<file path="src/rtl/vga_pkg.sv">
// Shared constants and types for the VGA text-mode UART command link.
package vga_pkg;

  localparam int N_COL         = 80;
  localparam int N_ROW         = 30;
  localparam int N_COL_WIDTH   = 7;
  localparam int N_ROW_WIDTH   = 5;
  localparam int N_CHARS_WIDTH = 7;

  localparam logic [7:0] EOL_BYTE = 8'h0A;

  typedef enum logic [1:0] {
    IDLE,
    START,
    DATA,
    STOP
  } state_t;

endpackage

</file>
<file path="src/rtl/uart_tx_byte.sv">
// 8N1 serializer with baud counter; a new byte may be loaded in the last
// stop-bit cycle so consecutive bytes go out with no idle gap.
module uart_tx_byte
  import vga_pkg::*;
#(
  parameter int DIV = 217
) (
  input  logic       clk,
  input  logic       rst,
  input  logic       byte_valid,
  input  logic [7:0] byte_data,
  output logic       byte_ready,
  output logic       tx,
  output logic       done,
  output state_t     state
);

  localparam int CW = (DIV > 1) ? $clog2(DIV) : 1;
  localparam logic [CW-1:0] LAST = CW'(DIV - 1);

  logic [CW-1:0] cnt;
  logic [2:0]    bit_idx;
  logic [7:0]    shreg;
  logic          bit_end;
  logic          load;

  // Handshake: a byte is taken on the edge where byte_valid && byte_ready.
  assign bit_end    = (cnt == LAST);
  assign done       = (state == STOP) && bit_end;
  assign byte_ready = (state == IDLE) || done;
  assign load       = byte_valid && byte_ready;

  always_ff @(posedge clk) begin
    if (rst) begin
      state   <= IDLE;
      tx      <= 1'b1;
      cnt     <= '0;
      bit_idx <= '0;
      shreg   <= '0;
    end else if (load) begin
      state   <= START;
      tx      <= 1'b0;
      cnt     <= '0;
      bit_idx <= '0;
      shreg   <= byte_data;
    end else begin
      case (state)
        IDLE: begin
          tx  <= 1'b1;
          cnt <= '0;
        end
        START: begin
          if (bit_end) begin
            state <= DATA;
            tx    <= shreg[0];
            cnt   <= '0;
          end else begin
            cnt <= cnt + 1'b1;
          end
        end
        DATA: begin
          if (bit_end) begin
            cnt <= '0;
            if (bit_idx == 3'd7) begin
              state <= STOP;
              tx    <= 1'b1;
            end else begin
              // shreg[0] is on the line; shift so the next bit sits at [0]
              bit_idx <= bit_idx + 3'd1;
              tx      <= shreg[1];
              shreg   <= {1'b0, shreg[7:1]};
            end
          end else begin
            cnt <= cnt + 1'b1;
          end
        end
        STOP: begin
          if (bit_end) begin
            state <= IDLE;
            cnt   <= '0;
          end else begin
            cnt <= cnt + 1'b1;
          end
        end
        default: state <= IDLE;
      endcase
    end
  end

endmodule

</file>
<file path="src/rtl/uart_cmd_tx.sv">
// Frame sequencer: sends {col, row, char, 0x0A} as four back-to-back 8N1 bytes.
// Optional RANGE_CHECK_EN drops out-of-range commands and pulses err_o.
module uart_cmd_tx #(
  parameter int CLK_FREQ      = 25000000,
  parameter int BAUD_RATE     = 115200,
  parameter int N_COL_WIDTH   = vga_pkg::N_COL_WIDTH,
  parameter int N_ROW_WIDTH   = vga_pkg::N_ROW_WIDTH,
  parameter int N_CHARS_WIDTH = vga_pkg::N_CHARS_WIDTH
) (
  input  logic                     clk_i,
  input  logic                     rst_i,
  input  logic                     cmd_valid_i,
  output logic                     cmd_ready_o,
  input  logic [N_COL_WIDTH-1:0]   col_i,
  input  logic [N_ROW_WIDTH-1:0]   row_i,
  input  logic [N_CHARS_WIDTH-1:0] char_i,
  output logic                     tx_o,
  output logic                     busy_o,
  output logic                     frame_done_o,
  output logic                     err_o
);
  import vga_pkg::*;

  localparam int DIV = CLK_FREQ / BAUD_RATE;

  state_t                   tx_state;
  logic                     busy, accept, range_bad, start_frame;
  logic                     byte_valid, byte_ready, byte_done;
  logic [7:0]               byte_data, next_byte;
  logic [1:0]               byte_idx;
  logic [N_ROW_WIDTH-1:0]   row_q;
  logic [N_CHARS_WIDTH-1:0] char_q;

  assign busy        = (tx_state != IDLE);
  assign busy_o      = busy;
  assign cmd_ready_o = !busy && !rst_i;
  assign accept      = cmd_valid_i && cmd_ready_o;

`ifdef RANGE_CHECK_EN
  assign range_bad = (int'(col_i) >= N_COL) || (int'(row_i) >= N_ROW);
`else
  assign range_bad = 1'b0;
`endif

  assign start_frame = accept && !range_bad;

  // byte_idx is the byte on the line; the serializer pre-loads idx+1.
  always_comb begin
    next_byte = EOL_BYTE;
    case (byte_idx)
      2'd0:    next_byte = 8'(row_q);
      2'd1:    next_byte = 8'(char_q);
      default: next_byte = EOL_BYTE;
    endcase
  end

  // Column goes straight from the input into the serializer on accept.
  assign byte_data  = busy ? next_byte : 8'(col_i);
  assign byte_valid = start_frame || (busy && (byte_idx != 2'd3));

  always_ff @(posedge clk_i) begin
    if (rst_i) begin
      byte_idx     <= '0;
      row_q        <= '0;
      char_q       <= '0;
      frame_done_o <= 1'b0;
    end else begin
      frame_done_o <= busy && byte_done && (byte_idx == 2'd3);
      if (start_frame) begin
        byte_idx <= '0;
        row_q    <= row_i;
        char_q   <= char_i;
      end else if (busy && byte_valid && byte_ready) begin
        byte_idx <= byte_idx + 2'd1;
      end
    end
  end

`ifdef RANGE_CHECK_EN
  logic err_q;
  always_ff @(posedge clk_i) begin
    if (rst_i) err_q <= 1'b0;
    else       err_q <= accept && range_bad;
  end
  assign err_o = err_q;
`else
  assign err_o = 1'b0;
`endif

  uart_tx_byte #(
    .DIV(DIV)
  ) u_ser (
    .clk       (clk_i),
    .rst       (rst_i),
    .byte_valid(byte_valid),
    .byte_data (byte_data),
    .byte_ready(byte_ready),
    .tx        (tx_o),
    .done      (byte_done),
    .state     (tx_state)
  );

endmodule

</file>
<file path="config.mk">
export PLATFORM = ihp-sg13g2
export DESIGN_NAME = uart_cmd_tx
export DESIGN_NICKNAME = d
export VERILOG_FILES = /design/src/rtl/vga_pkg.sv /design/src/rtl/uart_tx_byte.sv /design/src/rtl/uart_cmd_tx.sv
export SDC_FILE = /design/constraint.sdc
export NUM_CORES = 1
export LEC_CHECK = 0
export ABC_AREA = 1
export BUFFER_PORTS_ARGS = -buffer_cell sg13g2_buf_2
export CORE_AREA = 18 18 101 104
export DETAILED_ROUTE_END_ITERATION = 12
export DIE_AREA = 0 0 119 122
export PLACE_DENSITY = 0.76
export SYNTH_ARGS = -nofsm -noshare
export SYNTH_HDL_FRONTEND = slang
export SYNTH_SLANG_ARGS = --single-unit
</file>
<file path="constraint.sdc">
create_clock -name clk_i -period 1.3 [get_ports clk_i]
set_clock_uncertainty 0.2 [all_clocks]
set_input_delay 0.26 -clock clk_i [delete_from_list [all_inputs] [get_ports clk_i]]
set_output_delay 0.26 -clock clk_i [all_outputs]
set_load 0.05 [all_outputs]
</file>
==> flow_results.xml, run 1 <==
<?xml version="1.0" encoding="UTF-8"?>
<metrics>
  <group name="synthesis">
    <metric name="netlist_top_cells_area" unit="">dfrbpq_1 (51%), nand2_1 (12%), nand3_1 (8.1%)</metric>
    <metric name="number_of_different_library_cells_in_the_post_synthesis_netlist" unit="">23</metric>
    <metric name="synth.top_cell.area_share" unit="">0.507</metric>
    <metric name="synth_top_area_cell" unit="">dfrbpq_1</metric>
    <metric name="sequential_to_total_area_share_from_yosys_stat" unit="">0.507</metric>
    <metric name="ys_ff_latch" unit="">36</metric>
    <metric name="synthesis.area_per_instance" unit="µm²">13.9</metric>
    <metric name="synth_area" unit="mm²">0.00348</metric>
    <metric name="synth_cells" unit="">251</metric>
    <metric name="synth-warning-count" unit="">1</metric>
  </group>
  <group name="cts">
    <metric name="clock_tree.root_cell" unit="">buf_4</metric>
    <metric name="cts_max_level" unit="">3</metric>
    <metric name="cts.reportedPaths.clkPinSlew" unit="ns">0.04</metric>
    <metric name="cts_tree" unit="">built</metric>
    <metric name="clk_path_buf_depth" unit="">2</metric>
    <metric name="cts_made_buffers" unit="">9</metric>
    <metric name="later_pin_clock_latency_in_the_skew_report" unit="ns">0.23</metric>
    <metric name="number_of_clock_sinks" unit="">36</metric>
  </group>
  <group name="critical_path">
    <metric name="crit_fanout" unit="">3</metric>
    <metric name="critical_path_class" unit="">flip-flop to primary output</metric>
    <metric name="crit_path_start_kind" unit="">flip-flop</metric>
    <metric name="crit_required" unit="ns">0.84</metric>
    <metric name="worstSetupEndpointType" unit="">primary output</metric>
    <metric name="critical_path_arrival" unit="ns">0.84</metric>
  </group>
  <group name="floorplanning">
    <metric name="dieWidth" unit="µm">119</metric>
    <metric name="vertical_die_dimension" unit="µm">122</metric>
    <metric name="floorplan.io_pins" unit="">27</metric>
    <metric name="die_area" unit="mm²">0.0145</metric>
    <metric name="core_area" unit="mm²">0.00687</metric>
    <metric name="start_util" unit="">0.506</metric>
    <metric name="nWellTaps" unit="">0</metric>
    <metric name="floorplan.rows" unit="">22</metric>
  </group>
  <group name="sta">
    <metric name="timing.final.max_slew_violations" unit="">0</metric>
    <metric name="finalHoldViolCount" unit="">0</metric>
    <metric name="layout_min_cycle_time" unit="ns">1.30</metric>
    <metric name="layout_setup_ws" unit="ns">0.00304</metric>
    <metric name="max_clock_freq" unit="GHz">0.771</metric>
    <metric name="max-slew-margin-rel" unit="">0.920</metric>
    <metric name="timing.final.setup_violations" unit="">0</metric>
    <metric name="fanout_violations" unit="">0</metric>
    <metric name="grt_setup_unrepaired" unit="">yes</metric>
    <metric name="post-route-period-util" unit="">0.998</metric>
    <metric name="worst_pin_slew" unit="ns">0.201</metric>
  </group>
  <group name="route">
    <metric name="metal4WireLength" unit="µm">460</metric>
    <metric name="vias_per_cell" unit="">5.22</metric>
    <metric name="top_signal_layer_used" unit="">Metal5</metric>
    <metric name="num_vias" unit="">1885</metric>
    <metric name="routedWlPerCell" unit="µm">19.3</metric>
    <metric name="detail_route.wirelength.metal2" unit="µm">3910</metric>
    <metric name="dr.first_iter.drc_count" unit="">110</metric>
    <metric name="drcViolationCount" unit="">0</metric>
    <metric name="ant_nets" unit="">0</metric>
    <metric name="detail_route.first_pass.iterations" unit="">4</metric>
    <metric name="metal3WireLength" unit="µm">2600</metric>
    <metric name="wl" unit="µm">6980</metric>
  </group>
  <group name="grt">
    <metric name="antenna_found_initial" unit="">0</metric>
    <metric name="via_count_of_the_first_global_routing_pass" unit="">1871</metric>
    <metric name="grt_start_max_net_pins" unit="">9</metric>
    <metric name="grt_pass1_wl" unit="µm">10700</metric>
    <metric name="groute.usage.overall" unit="">0.0682</metric>
    <metric name="globalRoute.totalOverflow" unit="">0</metric>
  </group>
  <group name="run_status">
    <metric name="status" unit="">finished, final reports clean</metric>
  </group>
  <group name="place">
    <metric name="detailedPlacementHpwl" unit="µm">4910</metric>
    <metric name="place_worst_setup_slack" unit="ns">-0.00129</metric>
    <metric name="gp_congestion" unit="">0.503</metric>
    <metric name="port-buffer-count" unit="">25</metric>
    <metric name="dp.cells" unit="">330</metric>
  </group>
  <group name="finish">
    <metric name="syn2layout_area_growth" unit="%">36.2</metric>
    <metric name="final_layout_size_suffix_gt1_frac" unit="">0.274</metric>
    <metric name="layout.nets" unit="">381</metric>
    <metric name="finalNonFillerCells" unit="">361</metric>
    <metric name="num_antenna_cells" unit="">0</metric>
  </group>
  <group name="power">
    <metric name="power.leakage" unit="nW">159</metric>
    <metric name="power.density_cell_area" unit="mW/mm²">509</metric>
    <metric name="power.ir.vdd_worst" unit="µV">3730</metric>
  </group>
  <group name="hold_path">
    <metric name="worst_hold_path_type" unit="">primary input to flip-flop</metric>
  </group>
  <group name="flow_run">
    <metric name="timing.max_cap.violations" unit="">0</metric>
  </group>
</metrics>
metrics by stage:
stage | TNS [ns] | util | power, mW | cell area (µm²) | hold slack [ns]
6_report | 0 | 0.689 | 2.41 | 4730 | 0.00681
2_1_floorplan | 0 | - | 1.75 | 3750 | 0.0456
5_1_grt | -0.475 | 0.689 | 2.51 | 4730 | 0.00229
3_5_place_dp | -0.00129 | 0.604 | 1.82 | 4150 | 0.0861
4_1_cts | -0.00720 | 0.652 | 2.37 | 4480 | 0.00181
3_3_place_gp | 0 | 0.604 | 1.82 | 4150 | 0.0790
worst paths after layout:
kind	start	endpoint	slack, ns	cells past startpoint
setup / recovery	u_ser.state[0]	cmd_ready_o	0.003	6
hold / removal	row_i[2]	row_q[2]	0.007	3
setup reg to reg	u_ser.state[1]	u_ser.shreg[5]	0.02	8
hold reg to reg	row_q[0]	row_q[0]	0.10	2
kinds of logic (layout without fill, tap and decap cells):
| family | after synthesis | in the layout | synth area share |
|---|---|---|---|
| flip-flops | 36 | 36 | 0.507 |
| AO/OA/AOI/OAI | 33 | 33 | 0.0871 |
| other | 2 | 37 | 0.00418 |
| XOR/XNOR | 1 | 1 | 0.00418 |
| buffers and inverters | 41 | 116 | 0.0736 |
| AND/OR/NAND/NOR | 138 | 138 | 0.324 |
where the power goes:
part / switching (mW) / internal [mW]
logic: 0.163 / 0.138
registers: 0.0191 / 1.57
clock network: 0.257 / 0.262
total: 0.439 / 1.97
critical path, stage by stage, from the launching register on:
cell	delay, ns
dfrbpq_2	0.21
buf_8	0.08
inv_4	0.03
nand2_2	0.05
buf_2	0.09
nor2_2	0.06
buf_8	0.10
state kept, by name, indices dropped and copies added, names as in the netlist:
register       count
u_ser.cnt          8
char_q             7
u_ser.shreg        7
row_q              5
u_ser.bit_idx      3
byte_idx           2
u_ser.state        2
frame_done_o       1
u_ser.tx           1
cells in the mapped netlist:
cell type / n
nor2_1: 21
nand3_1: 31
nor3_1: 13
nor2_2: 2
nand3b_1: 1
tielo: 1
buf_1: 5
a21oi_1: 13
a22oi_1: 2
o21ai_1: 18
xnor2_1: 1
buf_2: 1
nor2b_1: 4
nand4_1: 1
nand2_1: 57
inv_2: 1
nand2_2: 3
tiehi: 1
dfrbpq_1: 36
inv_1: 32
nand2b_1: 3
and2_1: 2
buf_4: 2
layout make-up:
cell class	instances	area, µm²
clock buffers	9	131
fillers	348	2130
multi-input cells	172	1550
repair buffers	70	775
clock inverters	4	21.8
inverters	33	205
flip-flops and latches	36	1780
tie cells	37	269
layer usage:
| layer | vias to the layer above | global-route usage |
|---|---|---|
| Metal5 | - | 0 |
| Metal4 | 2 | 0.00272 |
| Metal3 | 70 | 0.0944 |
| Metal2 | 795 | 0.190 |
| Metal1 | 1018 | - |
timing repair:
item / CTS / global route
hold buffers: 7 / 0
pin swaps: 0 / 25
resized for setup: 10 / 45
hold endpoints to repair: 7 / 0
setup buffers: 3 / 8
setup endpoints to repair: 2 / 37
cell usage in the layout (no fill, tap or decap), drive strengths merged, types with 3 or more instances in the layout:
master,instances
buf,72
nand2,60
inv,37
tiehi,36
dfrbpq,36
nand3,31
nor2,23
o21ai,18
nor3,13
a21oi,13
dlygate4sd3,7
nor2b,4
nand2b,3
Power figures use the tool's default switching activity.
==> run 2, diff against run 1 <==
- ABC_AREA: 1 -> unset
- MAX_ROUTING_LAYER: unset -> Metal4
==> run 2 against run 1 <==
Against the previous run:
- maximum frequency is 0.69% higher
- synthesized cell count is 17% lower
- power down 4.3%
- sequential cell count is the same
- largest power group unchanged
- highest routed layer is now Metal4
- critical path depth fell by 2
==> flow_results.xml, run 2 <==
<?xml version="1.0" encoding="UTF-8"?>
<metrics>
  <group name="run_status">
    <metric name="status" unit="">finished, final reports clean</metric>
  </group>
  <group name="floorplanning">
    <metric name="vertical_die_dimension" unit="µm">122</metric>
    <metric name="floorplan.io_pins" unit="">27</metric>
    <metric name="start_util" unit="">0.503</metric>
    <metric name="floorplan.rows" unit="">22</metric>
    <metric name="core_area" unit="mm²">0.00687</metric>
    <metric name="dieWidth" unit="µm">119</metric>
    <metric name="nWellTaps" unit="">0</metric>
    <metric name="die_area" unit="mm²">0.0145</metric>
  </group>
  <group name="synthesis">
    <metric name="synth_ff_type" unit="">dfrbpq_1</metric>
    <metric name="number_of_different_library_cells_in_the_post_synthesis_netlist" unit="">34</metric>
    <metric name="synth-warning-count" unit="">1</metric>
    <metric name="synth_area" unit="mm²">0.00345</metric>
    <metric name="synth.top_cell.area_share" unit="">0.511</metric>
    <metric name="ys_ff_latch" unit="">36</metric>
    <metric name="sequential_to_total_area_share_from_yosys_stat" unit="">0.511</metric>
    <metric name="synth_top_area_cell" unit="">dfrbpq_1</metric>
    <metric name="netlist_top_cells_area" unit="">dfrbpq_1 (51%), nand2_1 (6.5%), o21ai_1 (4.5%)</metric>
    <metric name="synth_cells" unit="">208</metric>
    <metric name="synthMostInstantiatedCell" unit="">dfrbpq_1</metric>
    <metric name="synthesis.area_per_instance" unit="µm²">16.6</metric>
    <metric name="synth.top_cells.by_count" unit="">dfrbpq_1 (36), nand2_1 (31), nor2_1 (17), o21ai_1 (17), a21oi_1 (12)</metric>
  </group>
  <group name="cts">
    <metric name="clk_path_buf_depth" unit="">2</metric>
    <metric name="number_of_clock_sinks" unit="">36</metric>
    <metric name="later_pin_clock_latency_in_the_skew_report" unit="ns">0.23</metric>
    <metric name="clock_tree.root_cell" unit="">buf_4</metric>
    <metric name="cts_tree" unit="">built</metric>
    <metric name="cts_max_level" unit="">3</metric>
    <metric name="cts_made_buffers" unit="">9</metric>
    <metric name="cts.reportedPaths.clkPinSlew" unit="ns">0.04</metric>
  </group>
  <group name="place">
    <metric name="dpl-instance-area" unit="mm²">0.00415</metric>
    <metric name="detailedPlacementHpwl" unit="µm">4890</metric>
    <metric name="gp_congestion" unit="">0.616</metric>
    <metric name="port-buffer-count" unit="">25</metric>
  </group>
  <group name="critical_path">
    <metric name="crit_fanout" unit="">3</metric>
    <metric name="worst-path-buf-inv" unit="">3</metric>
    <metric name="critical-path-slowest-cell" unit="">dfrbpq_2</metric>
    <metric name="critical_path_class" unit="">flip-flop to primary output</metric>
    <metric name="worst-r2r-setup-slack" unit="ns">0.02</metric>
    <metric name="critical_path.most_common_cell" unit="">buf_2</metric>
    <metric name="path_cells" unit="">buf_2 &gt; nor3_2 &gt; buf_2 &gt; buf_8</metric>
    <metric name="critical_path_arrival" unit="ns">0.83</metric>
    <metric name="crit_required" unit="ns">0.84</metric>
    <metric name="worst_path_dominant_cell_family" unit="">buffers and inverters</metric>
    <metric name="worstSetupEndpointType" unit="">primary output</metric>
    <metric name="critPathMaxStageDelay" unit="ns">0.19</metric>
    <metric name="crit_path_start_kind" unit="">flip-flop</metric>
  </group>
  <group name="sta">
    <metric name="fin_worst_hold_slack" unit="ns">0.0146</metric>
    <metric name="worst_pin_slew" unit="ns">0.213</metric>
    <metric name="timing.final.setup_violations" unit="">0</metric>
    <metric name="finalHoldViolCount" unit="">0</metric>
    <metric name="post-route-period-util" unit="">0.991</metric>
    <metric name="grt_setup_unrepaired" unit="">yes</metric>
    <metric name="layout_min_cycle_time" unit="ns">1.29</metric>
    <metric name="timing.final.max_slew_violations" unit="">0</metric>
    <metric name="fanout_violations" unit="">0</metric>
    <metric name="max_clock_freq" unit="GHz">0.776</metric>
    <metric name="max-slew-margin-rel" unit="">0.915</metric>
  </group>
  <group name="flow_run">
    <metric name="timing.max_cap.violations" unit="">0</metric>
  </group>
  <group name="finish">
    <metric name="layout.core_utilization" unit="">0.671</metric>
    <metric name="largest_register_ff_count" unit="">8</metric>
    <metric name="num_antenna_cells" unit="">0</metric>
    <metric name="layout.cells.most_common_list" unit="">tiehi (36), buf_2 (35), dfrbpq_1 (33)</metric>
    <metric name="layout_top_registers" unit="">u_ser.cnt x8, char_q x7, u_ser.shreg x7</metric>
    <metric name="max_flop_register" unit="">u_ser.cnt</metric>
    <metric name="layout_commonest_cell" unit="">tiehi</metric>
    <metric name="final_layout_size_suffix_gt1_frac" unit="">0.228</metric>
    <metric name="layout.nets" unit="">345</metric>
    <metric name="syn2layout_area_growth" unit="%">33.3</metric>
    <metric name="fillers" unit="">357</metric>
    <metric name="design_area" unit="mm²">0.00460</metric>
  </group>
  <group name="route">
    <metric name="drcViolationCount" unit="">0</metric>
    <metric name="num_vias" unit="">1698</metric>
    <metric name="dr.first_iter.drc_count" unit="">70</metric>
    <metric name="ant_nets" unit="">0</metric>
    <metric name="detail_route.first_pass.iterations" unit="">4</metric>
    <metric name="wl" unit="µm">6490</metric>
    <metric name="vias_per_cell" unit="">5.22</metric>
    <metric name="routedWlPerCell" unit="µm">20.0</metric>
  </group>
  <group name="grt">
    <metric name="antenna_found_initial" unit="">0</metric>
    <metric name="grt_start_max_net_pins" unit="">9</metric>
    <metric name="globalRoute.totalOverflow" unit="">0</metric>
    <metric name="groute.usage.overall" unit="">0.0925</metric>
    <metric name="via_count_of_the_first_global_routing_pass" unit="">1723</metric>
    <metric name="grt_pass1_wl" unit="µm">10300</metric>
  </group>
  <group name="hold_path">
    <metric name="worst_hold_path_type" unit="">primary input to flip-flop</metric>
  </group>
  <group name="power">
    <metric name="power.leakage" unit="nW">166</metric>
    <metric name="power.density_cell_area" unit="mW/mm²">501</metric>
    <metric name="power.ir.vdd_worst" unit="µV">5190</metric>
  </group>
</metrics>
==> run 2: changes by cell type after synthesis, moves of 3 or more <==
cell and delta:
nand2_1 -26, mux2_1 +5, and2_1 +4, a22oi_1 +6, a21oi_2 +3, a21o_1 +6
and3_1 +5, xor2_1 +7, nand3_1 -24, inv_1 -25, nor2b_2 +3, nor3_1 -10
nor2_1 -4
==> run 2: routing by layer <==
metal	wire length, µm	up-vias	GRT usage
Metal1	-	935	-
Metal2	3770	712	0.190
Metal3	2430	51	0.0889
Metal4	282	0	0
Metal5	0	-	-
==> run 2: metrics by stage <==
step                      cells  total power, mW  TNS (ns)  worst slack, ns
after detailed placement    295             1.76    -0.436          -0.0629
after global routing        325             2.39    -0.361          -0.0503
after CTS                   320             2.31   -0.0120          -0.0120
final                       325             2.31         0           0.0120
after floorplan             243             1.70     -1.64           -0.102
after global placement      295             1.76   -0.0332          -0.0129
==> run 2: logic make-up after synthesis <==
group,after synthesis,synth area share
mux,5,0.0263
other cells,2,0.00420
xor+xnor,10,0.0420
compound gates,46,0.136
flops,36,0.511
simple gates,90,0.232
buf+inv,19,0.0494
==> run 2: worst paths after layout <==
kind	start	endpoint	depth (start not counted)
worst max register to register	u_ser.cnt[7]	u_ser.tx	7
worst min-delay path	row_i[0]	row_q[0]	3
worst min register to register	row_q[1]	row_q[1]	2
worst max-delay path	u_ser.state[1]	cmd_ready_o	4
==> run 2: worst register-to-register path, stage by stage (launching register included) <==
cell      delay (ns)
dfrbpq_1        0.19
nor2b_2         0.12
buf_1           0.07
nand4_1         0.10
buf_2           0.12
o21ai_1         0.13
nand4_1         0.15
nand3_1         0.08
==> run 2: what timing repair did <==
action,4_1_cts,5_1_grt
setup buffers,2,5
pin swaps,2,7
setup endpoints to repair,20,19
gates resized for setup,12,15
hold buffers,10,0
endpoints found under the hold margin,10,0
==> run 2: layout make-up <==
type,instances,area [µm²],area share
sequential,36,1770,0.384
clock buffer,9,131,0.0284
clock inverter,4,21.8,0.00473
inverter,7,39.9,0.00867
multi-input combinational,151,1530,0.332
timing repair buffer,81,846,0.184
tie,37,269,0.0583
==> run 2: report_power, final <==
group | switching [mW] | internal, mW | total [mW]
clock network | 0.258 | 0.262 | 0.520
logic | 0.109 | 0.105 | 0.214
registers | 0.0180 | 1.55 | 1.57
